<file path="src/rtl/percept_loader.sv">
// Byte-frame command parser feeding the perceptron array: indexed weight/input writes, broadcast input sweep, run.
// Optional trailing XOR checksum per frame when PERCEPT_LOADER_CSUM_EN is defined.
module percept_loader #(
    parameter int N_PERCEPT = 256,
    parameter int IDX_W     = 8,
    parameter int DATA_W    = 8,
    parameter int TIMEOUT   = 100000
) (
    input  logic              clk,
    input  logic              nRst,
    input  logic              recieved,
    input  logic [7:0]        data_rx,
    output logic              wr_weight,
    output logic              wr_in,
    output logic [IDX_W-1:0]  wr_idx,
    output logic [DATA_W-1:0] wr_data,
    output logic              run,
    output logic              busy,
    output logic              frame_err
);
    localparam int               TMO_W      = $clog2(TIMEOUT + 1);
    localparam logic [TMO_W-1:0] TMO_LAST   = TMO_W'(TIMEOUT - 1);
    localparam logic [IDX_W-1:0] LAST_IDX   = IDX_W'(N_PERCEPT - 1);
    localparam logic [7:0]       CMD_WEIGHT = 8'hA1;
    localparam logic [7:0]       CMD_INPUT  = 8'hA2;
    localparam logic [7:0]       CMD_BCAST  = 8'hA3;
    localparam logic [7:0]       CMD_RUN    = 8'hA5;

    typedef enum logic [2:0] {
        IDLE     = 3'd0,
        GET_IDX  = 3'd1,
        GET_DATA = 3'd2,
        SWEEP    = 3'd3,
        GET_CSUM = 3'd4
    } state_t;

    state_t              r_state, w_state, w_act_state;
    logic [7:0]          r_cmd, w_cmd;
    logic [7:0]          r_idx, w_idx;
    logic [TMO_W-1:0]    r_tmo, w_tmo;
    logic [IDX_W-1:0]    r_sweep, w_sweep;
    logic                r_wr_weight, w_wr_weight;
    logic                r_wr_in, w_wr_in;
    logic [IDX_W-1:0]    r_wr_idx, w_wr_idx, w_act_idx;
    logic [DATA_W-1:0]   r_wr_data, w_wr_data;
    logic                r_run, w_run;
    logic                r_busy, w_busy;
    logic                r_frame_err, w_frame_err;
    logic                w_fire, w_idx_ok;
    logic                w_act_ww, w_act_wi, w_act_run, w_act_err;
    logic [7:0]          w_act_data;
`ifdef PERCEPT_LOADER_CSUM_EN
    logic [7:0]          r_data, w_data;
    logic [7:0]          r_csum, w_csum;
    assign w_act_data = r_data;
`else
    assign w_act_data = data_rx;
`endif

    assign w_idx_ok = (32'(r_idx) < 32'(N_PERCEPT));

    // Action a completed frame requests, decoded from the latched command.
    always_comb begin
        w_act_state = IDLE;
        w_act_ww    = 1'b0;
        w_act_wi    = 1'b0;
        w_act_run   = 1'b0;
        w_act_err   = 1'b0;
        w_act_idx   = IDX_W'(r_idx);
        case (r_cmd)
            CMD_WEIGHT: begin
                w_act_ww  = w_idx_ok;
                w_act_err = ~w_idx_ok;
            end
            CMD_INPUT: begin
                w_act_wi  = w_idx_ok;
                w_act_err = ~w_idx_ok;
            end
            CMD_BCAST: begin
                w_act_wi    = 1'b1;
                w_act_idx   = {IDX_W{1'b0}};
                w_act_state = SWEEP;
            end
            CMD_RUN:   w_act_run = 1'b1;
            default:   w_act_err = 1'b1;
        endcase
    end

    // Parser next-state and next-output logic.
    always_comb begin
        w_state     = r_state;
        w_cmd       = r_cmd;
        w_idx       = r_idx;
        w_tmo       = r_tmo;
        w_sweep     = r_sweep;
        w_wr_weight = 1'b0;
        w_wr_in     = 1'b0;
        w_run       = 1'b0;
        w_frame_err = 1'b0;
        w_wr_idx    = r_wr_idx;
        w_wr_data   = r_wr_data;
        w_fire      = 1'b0;
`ifdef PERCEPT_LOADER_CSUM_EN
        w_data      = r_data;
        w_csum      = r_csum;
`endif
        case (r_state)
            IDLE: begin
                w_tmo = {TMO_W{1'b0}};
                if (recieved) begin
                    w_cmd = data_rx;
`ifdef PERCEPT_LOADER_CSUM_EN
                    w_csum = data_rx;
`endif
                    case (data_rx)
                        CMD_WEIGHT, CMD_INPUT: w_state = GET_IDX;
                        CMD_BCAST:             w_state = GET_DATA;
`ifdef PERCEPT_LOADER_CSUM_EN
                        CMD_RUN:               w_state = GET_CSUM;
`else
                        CMD_RUN:               w_run = 1'b1;
`endif
                        default:               w_frame_err = 1'b1;
                    endcase
                end else begin
                    w_cmd = r_cmd;
                end
            end
            GET_IDX, GET_DATA, GET_CSUM: begin
                if (recieved) begin
                    w_tmo = {TMO_W{1'b0}};
`ifdef PERCEPT_LOADER_CSUM_EN
                    w_csum = r_csum ^ data_rx;
`endif
                    if (r_state == GET_IDX) begin
                        w_idx   = data_rx;
                        w_state = GET_DATA;
                    end else if (r_state == GET_DATA) begin
`ifdef PERCEPT_LOADER_CSUM_EN
                        w_data  = data_rx;
                        w_state = GET_CSUM;
`else
                        w_fire  = 1'b1;
`endif
                    end else begin
`ifdef PERCEPT_LOADER_CSUM_EN
                        if (data_rx == r_csum) begin
                            w_fire = 1'b1;
                        end else begin
                            w_frame_err = 1'b1;
                            w_state     = IDLE;
                        end
`else
                        w_state = IDLE;
`endif
                    end
                end else if (r_tmo == TMO_LAST) begin
                    w_frame_err = 1'b1;
                    w_state     = IDLE;
                    w_tmo       = {TMO_W{1'b0}};
                end else begin
                    w_tmo = r_tmo + TMO_W'(1);
                end
            end
            SWEEP: begin
                // A byte arriving mid-sweep is dropped; the sweep itself carries on.
                w_frame_err = recieved;
                if (r_sweep == LAST_IDX) begin
                    w_state = IDLE;
                end else begin
                    w_sweep  = r_sweep + IDX_W'(1);
                    w_wr_in  = 1'b1;
                    w_wr_idx = r_sweep + IDX_W'(1);
                end
            end
            default: w_state = IDLE;
        endcase

        w_state     = w_fire ? w_act_state : w_state;
        w_wr_weight = w_wr_weight | (w_fire & w_act_ww);
        w_wr_in     = w_wr_in | (w_fire & w_act_wi);
        w_run       = w_run | (w_fire & w_act_run);
        w_frame_err = w_frame_err | (w_fire & w_act_err);
        w_wr_idx    = (w_fire & (w_act_ww | w_act_wi)) ? w_act_idx : w_wr_idx;
        w_wr_data   = (w_fire & (w_act_ww | w_act_wi)) ? DATA_W'(w_act_data) : w_wr_data;
        w_sweep     = w_fire ? {IDX_W{1'b0}} : w_sweep;
        w_busy      = (w_state != IDLE);
    end

    // State and registered outputs.
    always_ff @(posedge clk or negedge nRst) begin
        if (!nRst) begin
            r_state     <= IDLE;
            r_cmd       <= 8'h00;
            r_idx       <= 8'h00;
            r_tmo       <= {TMO_W{1'b0}};
            r_sweep     <= {IDX_W{1'b0}};
            r_wr_weight <= 1'b0;
            r_wr_in     <= 1'b0;
            r_wr_idx    <= {IDX_W{1'b0}};
            r_wr_data   <= {DATA_W{1'b0}};
            r_run       <= 1'b0;
            r_busy      <= 1'b0;
            r_frame_err <= 1'b0;
`ifdef PERCEPT_LOADER_CSUM_EN
            r_data      <= 8'h00;
            r_csum      <= 8'h00;
`endif
        end else begin
            r_state     <= w_state;
            r_cmd       <= w_cmd;
            r_idx       <= w_idx;
            r_tmo       <= w_tmo;
            r_sweep     <= w_sweep;
            r_wr_weight <= w_wr_weight;
            r_wr_in     <= w_wr_in;
            r_wr_idx    <= w_wr_idx;
            r_wr_data   <= w_wr_data;
            r_run       <= w_run;
            r_busy      <= w_busy;
            r_frame_err <= w_frame_err;
`ifdef PERCEPT_LOADER_CSUM_EN
            r_data      <= w_data;
            r_csum      <= w_csum;
`endif
        end
    end

    assign wr_weight = r_wr_weight;
    assign wr_in     = r_wr_in;
    assign wr_idx    = r_wr_idx;
    assign wr_data   = r_wr_data;
    assign run       = r_run;
    assign busy      = r_busy;
    assign frame_err = r_frame_err;
endmodule

</file>
<file path="config.mk">
export PLATFORM = asap7
export DESIGN_NAME = percept_loader
export DESIGN_NICKNAME = d
export VERILOG_FILES = /design/src/rtl/percept_loader.sv
export SDC_FILE = /design/constraint.sdc
export NUM_CORES = 1
export LEC_CHECK = 0
export ABC_AREA = 1
export BUFFER_PORTS_ARGS = -buffer_cell BUFx2_ASAP7_75t_R
export CAP_MARGIN = 25
export CORE_MARGIN = 1
export CORE_UTILIZATION = 59
export CORNER = TC
export CTS_BUF_LIST = BUFx8_ASAP7_75t_R
export DETAILED_ROUTE_END_ITERATION = 6
export PLACE_DENSITY = 0.8
export SYNTH_ARGS = -nofsm -noshare
export SYNTH_HDL_FRONTEND = slang
export SYNTH_SLANG_ARGS = --single-unit
</file>
<file path="constraint.sdc">
# times in ps, capacitances in fF
create_clock -name clk -period 560 [get_ports clk]
set_input_delay 84 -clock clk [delete_from_list [all_inputs] [get_ports clk]]
set_output_delay 84 -clock clk [all_outputs]
set_load 1 [all_outputs]
</file>
After elaboration in Yosys (flattened, before gate mapping)

Index checks and enable logic that the tools add are counted.

Latch bits: 0
Bits in registers: 65
Input port bits: 11
RAM bits: 0
Word-level logic and storage cells: 89
Memories: 0
Bits in read-only memories: 0

Order comparisons: 0
Divide/modulo/power cells: 0
Reduce and logical (&&, ||, !) cells: 14
$mul: 0
Shift operators: 0
Add/subtract/negate cells: 2
Equality and inequality tests: 16
Mux-type cells: 36
Bitwise operators: 9

Operators with widths:

| kind                                                                  | number |
|---|---|
| 8-bit equality test, second input constant                            | 9 |
| 8-bit two-way mux                                                     | 5 |
| 17-bit two-way mux                                                    | 2 |
| 17-bit one-hot mux with 2 select lines                                | 1 |
| 3-bit two-way mux                                                     | 7 |
| 17-bit by 1-bit adder with 17-bit output, second input constant       | 1 |
| 17-bit equality test, second input constant                           | 1 |
| 1-bit two-way mux                                                     | 17 |
| 3-bit one-hot mux with 3 select lines                                 | 1 |
| 8-bit by 1-bit adder with 8-bit output, second input constant         | 1 |
| 4-bit OR reduction                                                    | 2 |
| 3-bit by 2-bit equality test with 1-bit output, second input constant | 2 |
| 3-bit one-hot mux with 2 select lines                                 | 1 |
| 2-bit AND reduction                                                   | 3 |
| 2-bit nonzero test                                                    | 3 |
| 1-bit bitwise AND                                                     | 5 |
| 1-bit OR                                                              | 4 |
| 2-bit OR reduction                                                    | 2 |
| 3-bit by 1-bit equality test with 1-bit output, second input constant | 1 |
| 3-bit equality test, second input constant                            | 1 |
| 3-bit zero test                                                       | 1 |
| 1-bit one-hot mux with 3 select lines                                 | 1 |
| 3-bit AND reduction                                                   | 1 |
| 3-bit nonzero test                                                    | 1 |
| other kinds (4)                                                       | 4 |

Longest topological paths before layout

Gate-level depths: netlist of run 1.

Depth after elaboration: 8
Gate-level depth with buffers: 10
Gate-level depth less buffers: 9

Worst setup path before layout of run 1

OpenSTA, ideal clock, no wires.

Path kind: register to register
From: register r_state[1]
To: register r_wr_idx[5] (netlist: wr_idx[5])
Path buffers: 2
Data arrival time: 282.8 ps
Setup slack: 254.4 ps
Cell stages (with the launch flop): 11
Period minus slack after synthesis: 305.6 ps
Cells stage by stage: DFFASRHQNx1 INVx3 AND3x4 AND2x4 AND3x4 BUFx12f NOR2x2 NAND2x2 BUFx12f NOR2x2 AOI21x1

Longest elaborated chain between the ends: 8
Elaborated cells on any way between the ends: 14
Those cells by class: eq/ne (5); mux (5); bitwise (1); reduce/logical (3)

RTL lines:

| what                                                                                                   | RTL line | RTL |
|---|---|---|
| start: declaration                                                                                     | 37       | `state_t r_state, w_state, w_act_state;` |
| start signal: assignment                                                                               | 210      | `r_state <= w_state;` |
| 3-bit by 2-bit equality test with 1-bit output                                                         | 107, 138 |  |
| 1-bit two-way mux                                                                                      | 138      | `end else if (r_state == GET_DATA) begin` |
| 1-bit two-way mux                                                                                      | 135      | `if (r_state == GET_IDX) begin` |
| 1-bit two-way mux                                                                                      | 130      | `if (recieved) begin` |
| 1-bit two-way mux                                                                                      | 107      | `case (r_state)` |
| 1-bit bitwise AND                                                                                      | 184      | `w_wr_idx = (w_fire & (w_act_ww \| w_act_wi)) ? w_act_idx : w_wr_idx;` |
| 2-bit by 1-bit != test with 1-bit output (no source line) / 2-bit nonzero test (equally long branches) | --       |  |
| 2-bit AND reduction (no source line)                                                                   | --       |  |
| end signal: assignment                                                                                 | 200      | `r_wr_idx <= {IDX_W{1'b0}};` |
| end signal: assignment                                                                                 | 217      | `r_wr_idx <= w_wr_idx;` |
| end: declaration                                                                                       | 44       | `logic [IDX_W-1:0] r_wr_idx, w_wr_idx, w_act_idx;` |

Several ways; a longest one is shown, not always the timed one.
A chain may end at the register's enable or synchronous reset.

Final worst setup path of run 1

From: register r_sweep[0]
To: register r_wr_idx[0] (netlist: wr_idx[0])

Longest elaborated chain between the ends: 4
Elaborated cells on any way between the ends: 7
Those cells by class: add/sub (1); eq/ne (2); mux (3); reduce/logical (1)

RTL lines:

| what                                   | RTL line | RTL |
|---|---|---|
| start: declaration                     | 41       | `logic [IDX_W-1:0] r_sweep, w_sweep;` |
| start signal: assignment               | 197      | `r_sweep <= {IDX_W{1'b0}};` |
| start signal: assignment               | 214      | `r_sweep <= w_sweep;` |
| 8-bit by 1-bit adder with 8-bit output | 173      | `w_wr_idx = r_sweep + IDX_W'(1);` |
| 8-bit two-way mux                      | 168      | `if (r_sweep == LAST_IDX) begin` |
| 8-bit two-way mux                      | 107      |  |
| 8-bit two-way mux                      | 184      |  |

Several ways; a longest one is shown, not always the timed one. The select of a mux whose other input is x is not followed.

==> metrics.yaml, run 1 <==
max_freq_mhz: 2516
multi_input_area_um2: 26.21
cts_root_buf: "BUFx8"
synth_cell_types: 31
route.m4.wl_um: 82
start_util: 0.6071
status: "complete, no violations"
holdPathStages: 2
rsz0062_at_grt: "false"
grt_usage: 0.08747
p_sw_frac: 0.3456
n_antenna_cell: 0
fin_setup_tns_ps: 0
synth-seq-area-share: 0.4469
critPathCaptureType: "flip-flop"
dr_total_vias: 3571
hold_viol: 0
syn_area_um2: 55.14
crit_chain: "NOR2x2 > NAND3x1 > NOR2x1 > NAND3x1 > OAI21x1 > NAND2x2 > NOR2x1 > AOI21x1"
start_kind: "flip-flop"
m3WireLength_um: 442
grt_use_m3: 0.1699
die_h_um: 11.67
num_rows: 35
register_area_um2: 24.64
globalRoutem4Util: 0.02424
fin_worst_skew_ps: 2.930
hold_buffers: 0
dp_hpwl_um: 688.9
irDropWorstVdd_mv: 2.623
critPathMaxStageDelay_ps: 86
wl_m2_um: 357
ys.warnings.count: 1
drtIter0Drc: 100
switchingPower_uw: 137.8
fin_ws_ps: 162.5
avgRoutedWirePerCell_um: 1.583
drv_slew: 0
portBuffers: 31
fin_nets: 509
synth-seq-cells: 65
layout_common_cells: "INVx1 (66), DFFASRHQNx1 (65), TIEHIx1 (65), NOR2x1 (58), NAND2x1 (44)"
synth_top_area_cell: "DFFASRHQNx1"
min_path_type: "in2reg"
syn2layout_area_growth_pct: 14.52
htree_num_levels: 3
grt_util_m2: 0.2118
crit_slowest_cell: "DFFASRHQNx1"
p_int_uw: 260.9
p_leak_nw: 42.62
worstMarginPinSlew_ps: 218.2
ant_nets: 0
power.share.clock: 0.279
final_common_cell: "INVx1"
fin_crit_ps: 397.5
synth_cells: 402
worstPathRequired_ps: 593
postCtsResizedCells: 0
avgViaCountPerCell: 6.232
pwr_density_cell_nw_per_um2: 6314
fillers: 483
grt_max_degree: 66
clock_latency_ps: 53
setup_viol: 0
p_seq_frac: 0.408
crit_arrival_ps: 430
chipWidth_um: 11.67
maxCapViolCount: 0
cts_setup_buffers: 0
grt_pass1_vias: 3404
comb_power_share: 0.312
drive_above_1_share: 0.1869
fp.coreArea_um2: 90.83
dr.pass1.iters: 4
grt.busiest_layer: "M2"
path_class: "reg2reg"
avgSynthCellArea_um2: 0.1372
crit_fanout: 16
synthTopCellsByArea: "DFFASRHQNx1 (45%), NOR2x1 (9.2%), NAND2x1 (7.0%)"
grt_pass1_wl_um: 1567
clock_path_buffers: 2
cts.clk_slew.worst_paths_ps: 16
grt-ovfl-total: 0
totalWireLength_um: 907
drc: 0
cts_made_buffers: 9
netlist.area_leader.share: 0.4469
gp_congestion: 0.5361
min_period_over_period: 0.7098
cts_tree: "built"
dp_slack_ps: 162.5
cts.sinks: 65
whs_ps: 55.96
reg2reg_depth: 8
relSlewSlack: 0.3182
ios: 32
dieArea_um2: 136.1
## power by group through the flow
stage / clock (mW) / combinational [mW] / sequential, mW
2_1_floorplan: 0 / 0.107 / 0.160
3_3_place_gp: 0 / 0.123 / 0.165
3_5_place_dp: 0 / 0.125 / 0.165
4_1_cts: 0.111 / 0.125 / 0.163
5_1_grt: 0.117 / 0.132 / 0.165
6_report: 0.111 / 0.125 / 0.163
## cell usage after synthesis
cell type and number:
DFFASRHQNx1 65, INVx1 65, NOR2x1 58, NAND2x1 44, AO21x1 33, AOI21x1 20, AND3x1 15, OAI21x1 14
AND2x2 12, OA21x2 11, XOR2x2 9, BUFx2 7, OAI22x1 7, AND4x1 5, NAND3x1 5, OR3x1 5
NOR2x2 4, AOI211x1 3, AND3x4 2, BUFx12f 2, BUFx3 2, INVx2 2, NAND2x2 2, OR2x2 2
OR4x1 2, AND2x4 1, AO32x1 1, INVx3 1, MAJx2 1, NOR3x1 1, TIEHIx1 1
## cell type report
cell class / instances / share of cell area
sequential: 65 / 0.3902
clock inverter: 7 / 0.007158
timing repair buffer: 32 / 0.03717
multi-input combinational: 257 / 0.4151
tap: 70 / 0.03233
tie: 65 / 0.04502
clock buffer: 9 / 0.02494
inverter: 68 / 0.04803
## stage by stage
step | util | cells | power [mW] | cell area, um2
6_report | 0.6952 | 573 | 0.3987 | 63.15
5_1_grt | 0.6952 | 573 | 0.4139 | 63.15
3_5_place_dp | 0.6729 | 557 | 0.2899 | 61.12
4_1_cts | 0.6952 | 573 | 0.3997 | 63.15
2_1_floorplan | - | 466 | 0.2668 | 57.94
3_3_place_gp | 0.6729 | 557 | 0.2876 | 61.12
## critical path: cells and delay by family, from the launching register on
kind	cells	cell delay, ps
AO/OA/AOI/OAI	2	73
AND/OR/NAND/NOR	6	211
flip-flops	1	86
## metal layers
metal	vias to the layer above	share of wire
M5	0	0.025
M1	1400	-
M4	29	0.090
M3	169	0.49
M2	1973	0.39
M7	-	0
M6	0	0
## sequential cells by signal, indices dropped and copies added, names as in the netlist, 3 cells and up
signal and count:
r_tmo 17, r_idx 8, r_cmd 8, wr_data 8, r_sweep 8, wr_idx 8
r_state 3
## final timing paths
path | startpoint | endpoint | slack (ps)
hold reg to reg | r_sweep[3] | r_sweep[3] | 56
setup / recovery | r_sweep[0] | wr_idx[0] | 163
max in group asynchronous | nRst | r_cmd[5] | 428
min in group asynchronous | nRst | r_tmo[13] | 68
hold / removal | data_rx[4] | r_idx[4] | 56
setup reg to reg | r_sweep[0] | wr_idx[0] | 163
## logic make-up after synthesis
family,share of synthesized area
DFF,0.4469
AOI/OAI and AO/OA,0.1748
adders and majority gates,0.002380
buffers and inverters,0.07694
other,0.0007932
xor gates and xnor gates,0.02618
and+or+nand+nor,0.2721
Power figures use the tool's default switching activity.
==> run 2: changes to the inputs <==
Settings changed: ABC_AREA 1 to 0, CORE_UTILIZATION 59 to 56.
Clock period 560 ps to 344 ps, I/O delays scaled along.
==> run 2 against run 1 <==
Core utilization about the same. Global-route usage down 0.16 points. Power is 12% lower. Die area is 2.9% lower. Sequential power is 6% lower. Count of clock-buffer cells in the layout rose by 1. Via count shrank 2.4%. Sequential share of layout area increased by 1.8 points. Setup slack got worse by 150 ps. Wire length decreased by 0.44%. Hold slack got worse by 37 ps. Clock power rose by 63%. Largest power group is now the clock network.
==> metrics.yaml, run 2 <==
cts_setup_buffers: 0
regToRegStartpoint: "r_tmo[2]"
syn2layout_area_growth_pct: 19.49
hold_buffers: 0
grt_pass1_wl_um: 1500
n_antenna_cell: 0
start_util: 0.5822
crit_chain: "OR5x1 > OR4x2 > OR4x1 > OR4x1 > XOR2x2 > AND2x4"
dieArea_um2: 132.2
critPathMaxStageDelay_ps: 67
fillers: 435
dp_hpwl_um: 664.7
yosys.cell_count.top_type: "DFFASRHQNx1"
synth_compound_area_frac: 0.1582
stdcell_count: 536
avgSynthCellArea_um2: 0.1435
synth_top_area_cell: "DFFASRHQNx1"
layout_common_cells: "DFFASRHQNx1 (65), TIEHIx1 (65), INVx1 (49), AO21x1 (39), BUFx2 (31)"
crit_arrival_ps: 370
critPathCapture: "r_tmo[14]"
cts.sinks: 65
crit_cells: 6
fin_nets: 476
p_leak_nw: 52.66
drc: 0
rsz0062_at_grt: "false"
avgViaCountPerCell: 6.502
synth_cell_types: 30
wl_m2_um: 343
ios: 32
hold_viol: 0
chipWidth_um: 11.50
drive_above_1_share: 0.2906
cp_common_cell: "OR4x1"
totalWireLength_um: 903
avgRoutedWirePerCell_um: 1.685
synth-seq-cells: 65
async_flop_share: 1.000
syn_area_um2: 50.51
fin_worst_skew_ps: 2.811
start_kind: "flip-flop"
dr_total_vias: 3485
setup_viol: 0
drv_slew: 0
clock_latency_ps: 52
cts.clk_slew.worst_paths_ps: 15
pwr_density_cell_nw_per_um2: 5831
reg2reg_to: "r_tmo[14]"
fp.coreArea_um2: 86.75
crit_buf_inv: 0
cts_tree: "built"
drtIter0Drc: 54
crit_fanout: 5
synthAdderAreaFrac: 0.002598
yosys.area_share.simple: 0.2370
max_freq_mhz: 2980
route.m4.wl_um: 89
worstMarginPinSlew_ps: 136.8
relSlewSlack: 0.5724
dp_slack_ps: 15.51
synth_cells: 352
cts_made_buffers: 9
top_register: "r_tmo"
r2r_slack_ps: 8
largest_register_ffs: 17
synth_comb_area_leader: "simple AND/OR/NAND/NOR gates"
grt-ovfl-total: 0
startpoint: "r_tmo[2]"
grt_usage: 0.08586
power_uw: 351.9
gp_congestion: 0.5575
yosys.area_share.xor_xnor: 0.04763
fin_ws_ps: 8.416
portBuffers: 31
die_h_um: 11.50
netlist.area_leader.share: 0.4879
irDropWorstVdd_mv: 2.000
htree_num_levels: 3
crit_slowest_cell: "DFFASRHQNx1"
placedCellCount: 522
m3WireLength_um: 446
worstPathRequired_ps: 379
synth_top_cells_by_count: "DFFASRHQNx1 (65), INVx1 (49), AO21x1 (39)"
cpLargestDelayFamily: "simple AND/OR/NAND/NOR gates"
maxCapViolCount: 0
ys.flop_type: "DFFASRHQNx1"
min_path_type: "in2async"
status: "complete, no violations"
ant_nets: 0
dr.pass1.iters: 3
synthTopCellsByArea: "DFFASRHQNx1 (49%), AO21x1 (6.8%), NOR2x1 (4.8%)"
grt_pass1_vias: 3293
grt_max_degree: 38
synth-seq-area-share: 0.4879
clock_path_buffers: 2
path_class: "reg2reg"
fin_crit_ps: 335.6
reg2reg_depth: 6
num_rows: 34
cts_root_buf: "BUFx8"
ys.warnings.count: 1
min_period_over_period: 0.9755
critPathCaptureType: "flip-flop"
postCtsResizedCells: 0
## run 2: how the worst min path moves through the flow
stage / from / end / slack, ps
after floorplan: nRst / busy / 30
after global placement: wr_idx[2] / wr_idx[2] / 57
after detailed placement: wr_idx[4] / wr_idx[4] / 57
after CTS: nRst / r_tmo[12] / 23
after global routing: nRst / frame_err / 22
final: nRst / frame_err / 19
## run 2: cell families (layout without fill, tap and decap cells)
group / after synthesis / in the layout
simple gates: 130 / 130
compound gates: 76 / 76
flops: 65 / 65
buf+inv: 64 / 116
xor+xnor: 15 / 15
fa+ha+maj: 1 / 1
other cells: 1 / 65
## run 2: area by class of cell
cell class / instances / area [um2] / area share
clock inverter: 4 / 0.2479 / 0.004107
inverter: 49 / 2.143 / 0.03552
timing repair buffer: 53 / 4.243 / 0.07031
tap: 68 / 1.983 / 0.03286
multi-input combinational: 222 / 22.50 / 0.3728
sequential: 65 / 24.64 / 0.4083
tie: 65 / 2.843 / 0.04711
clock buffer: 10 / 1.750 / 0.02899
## run 2: per-stage QoR
step	utilization	hold slack (ps)	instance area [um2]	setup TNS, ps
4_1_cts	0.6956	22.59	60.35	0
3_5_place_dp	0.6726	57.35	58.35	0
5_1_grt	0.6956	22.29	60.35	0
3_3_place_gp	0.6726	56.97	58.35	0
6_report	0.6956	18.60	60.35	0
2_1_floorplan	-	30.44	53.30	-0.5725
## run 2: where the power goes
group | leakage, nW | switching (mW) | internal [mW]
clock | 2.62 | 0.0795 | 0.101
sequential | 11.2 | 0.0000483 | 0.154
combinational | 38.9 | 0.0135 | 0.00337
## run 2: metal layers
layer,vias to the layer above,GRT usage,share of wire
M7,-,0,0
M6,0,0,0
M5,0,0.02597,0.027
M4,23,0.02301,0.099
M3,222,0.1722,0.49
M2,1910,0.2015,0.38
M1,1330,-,-
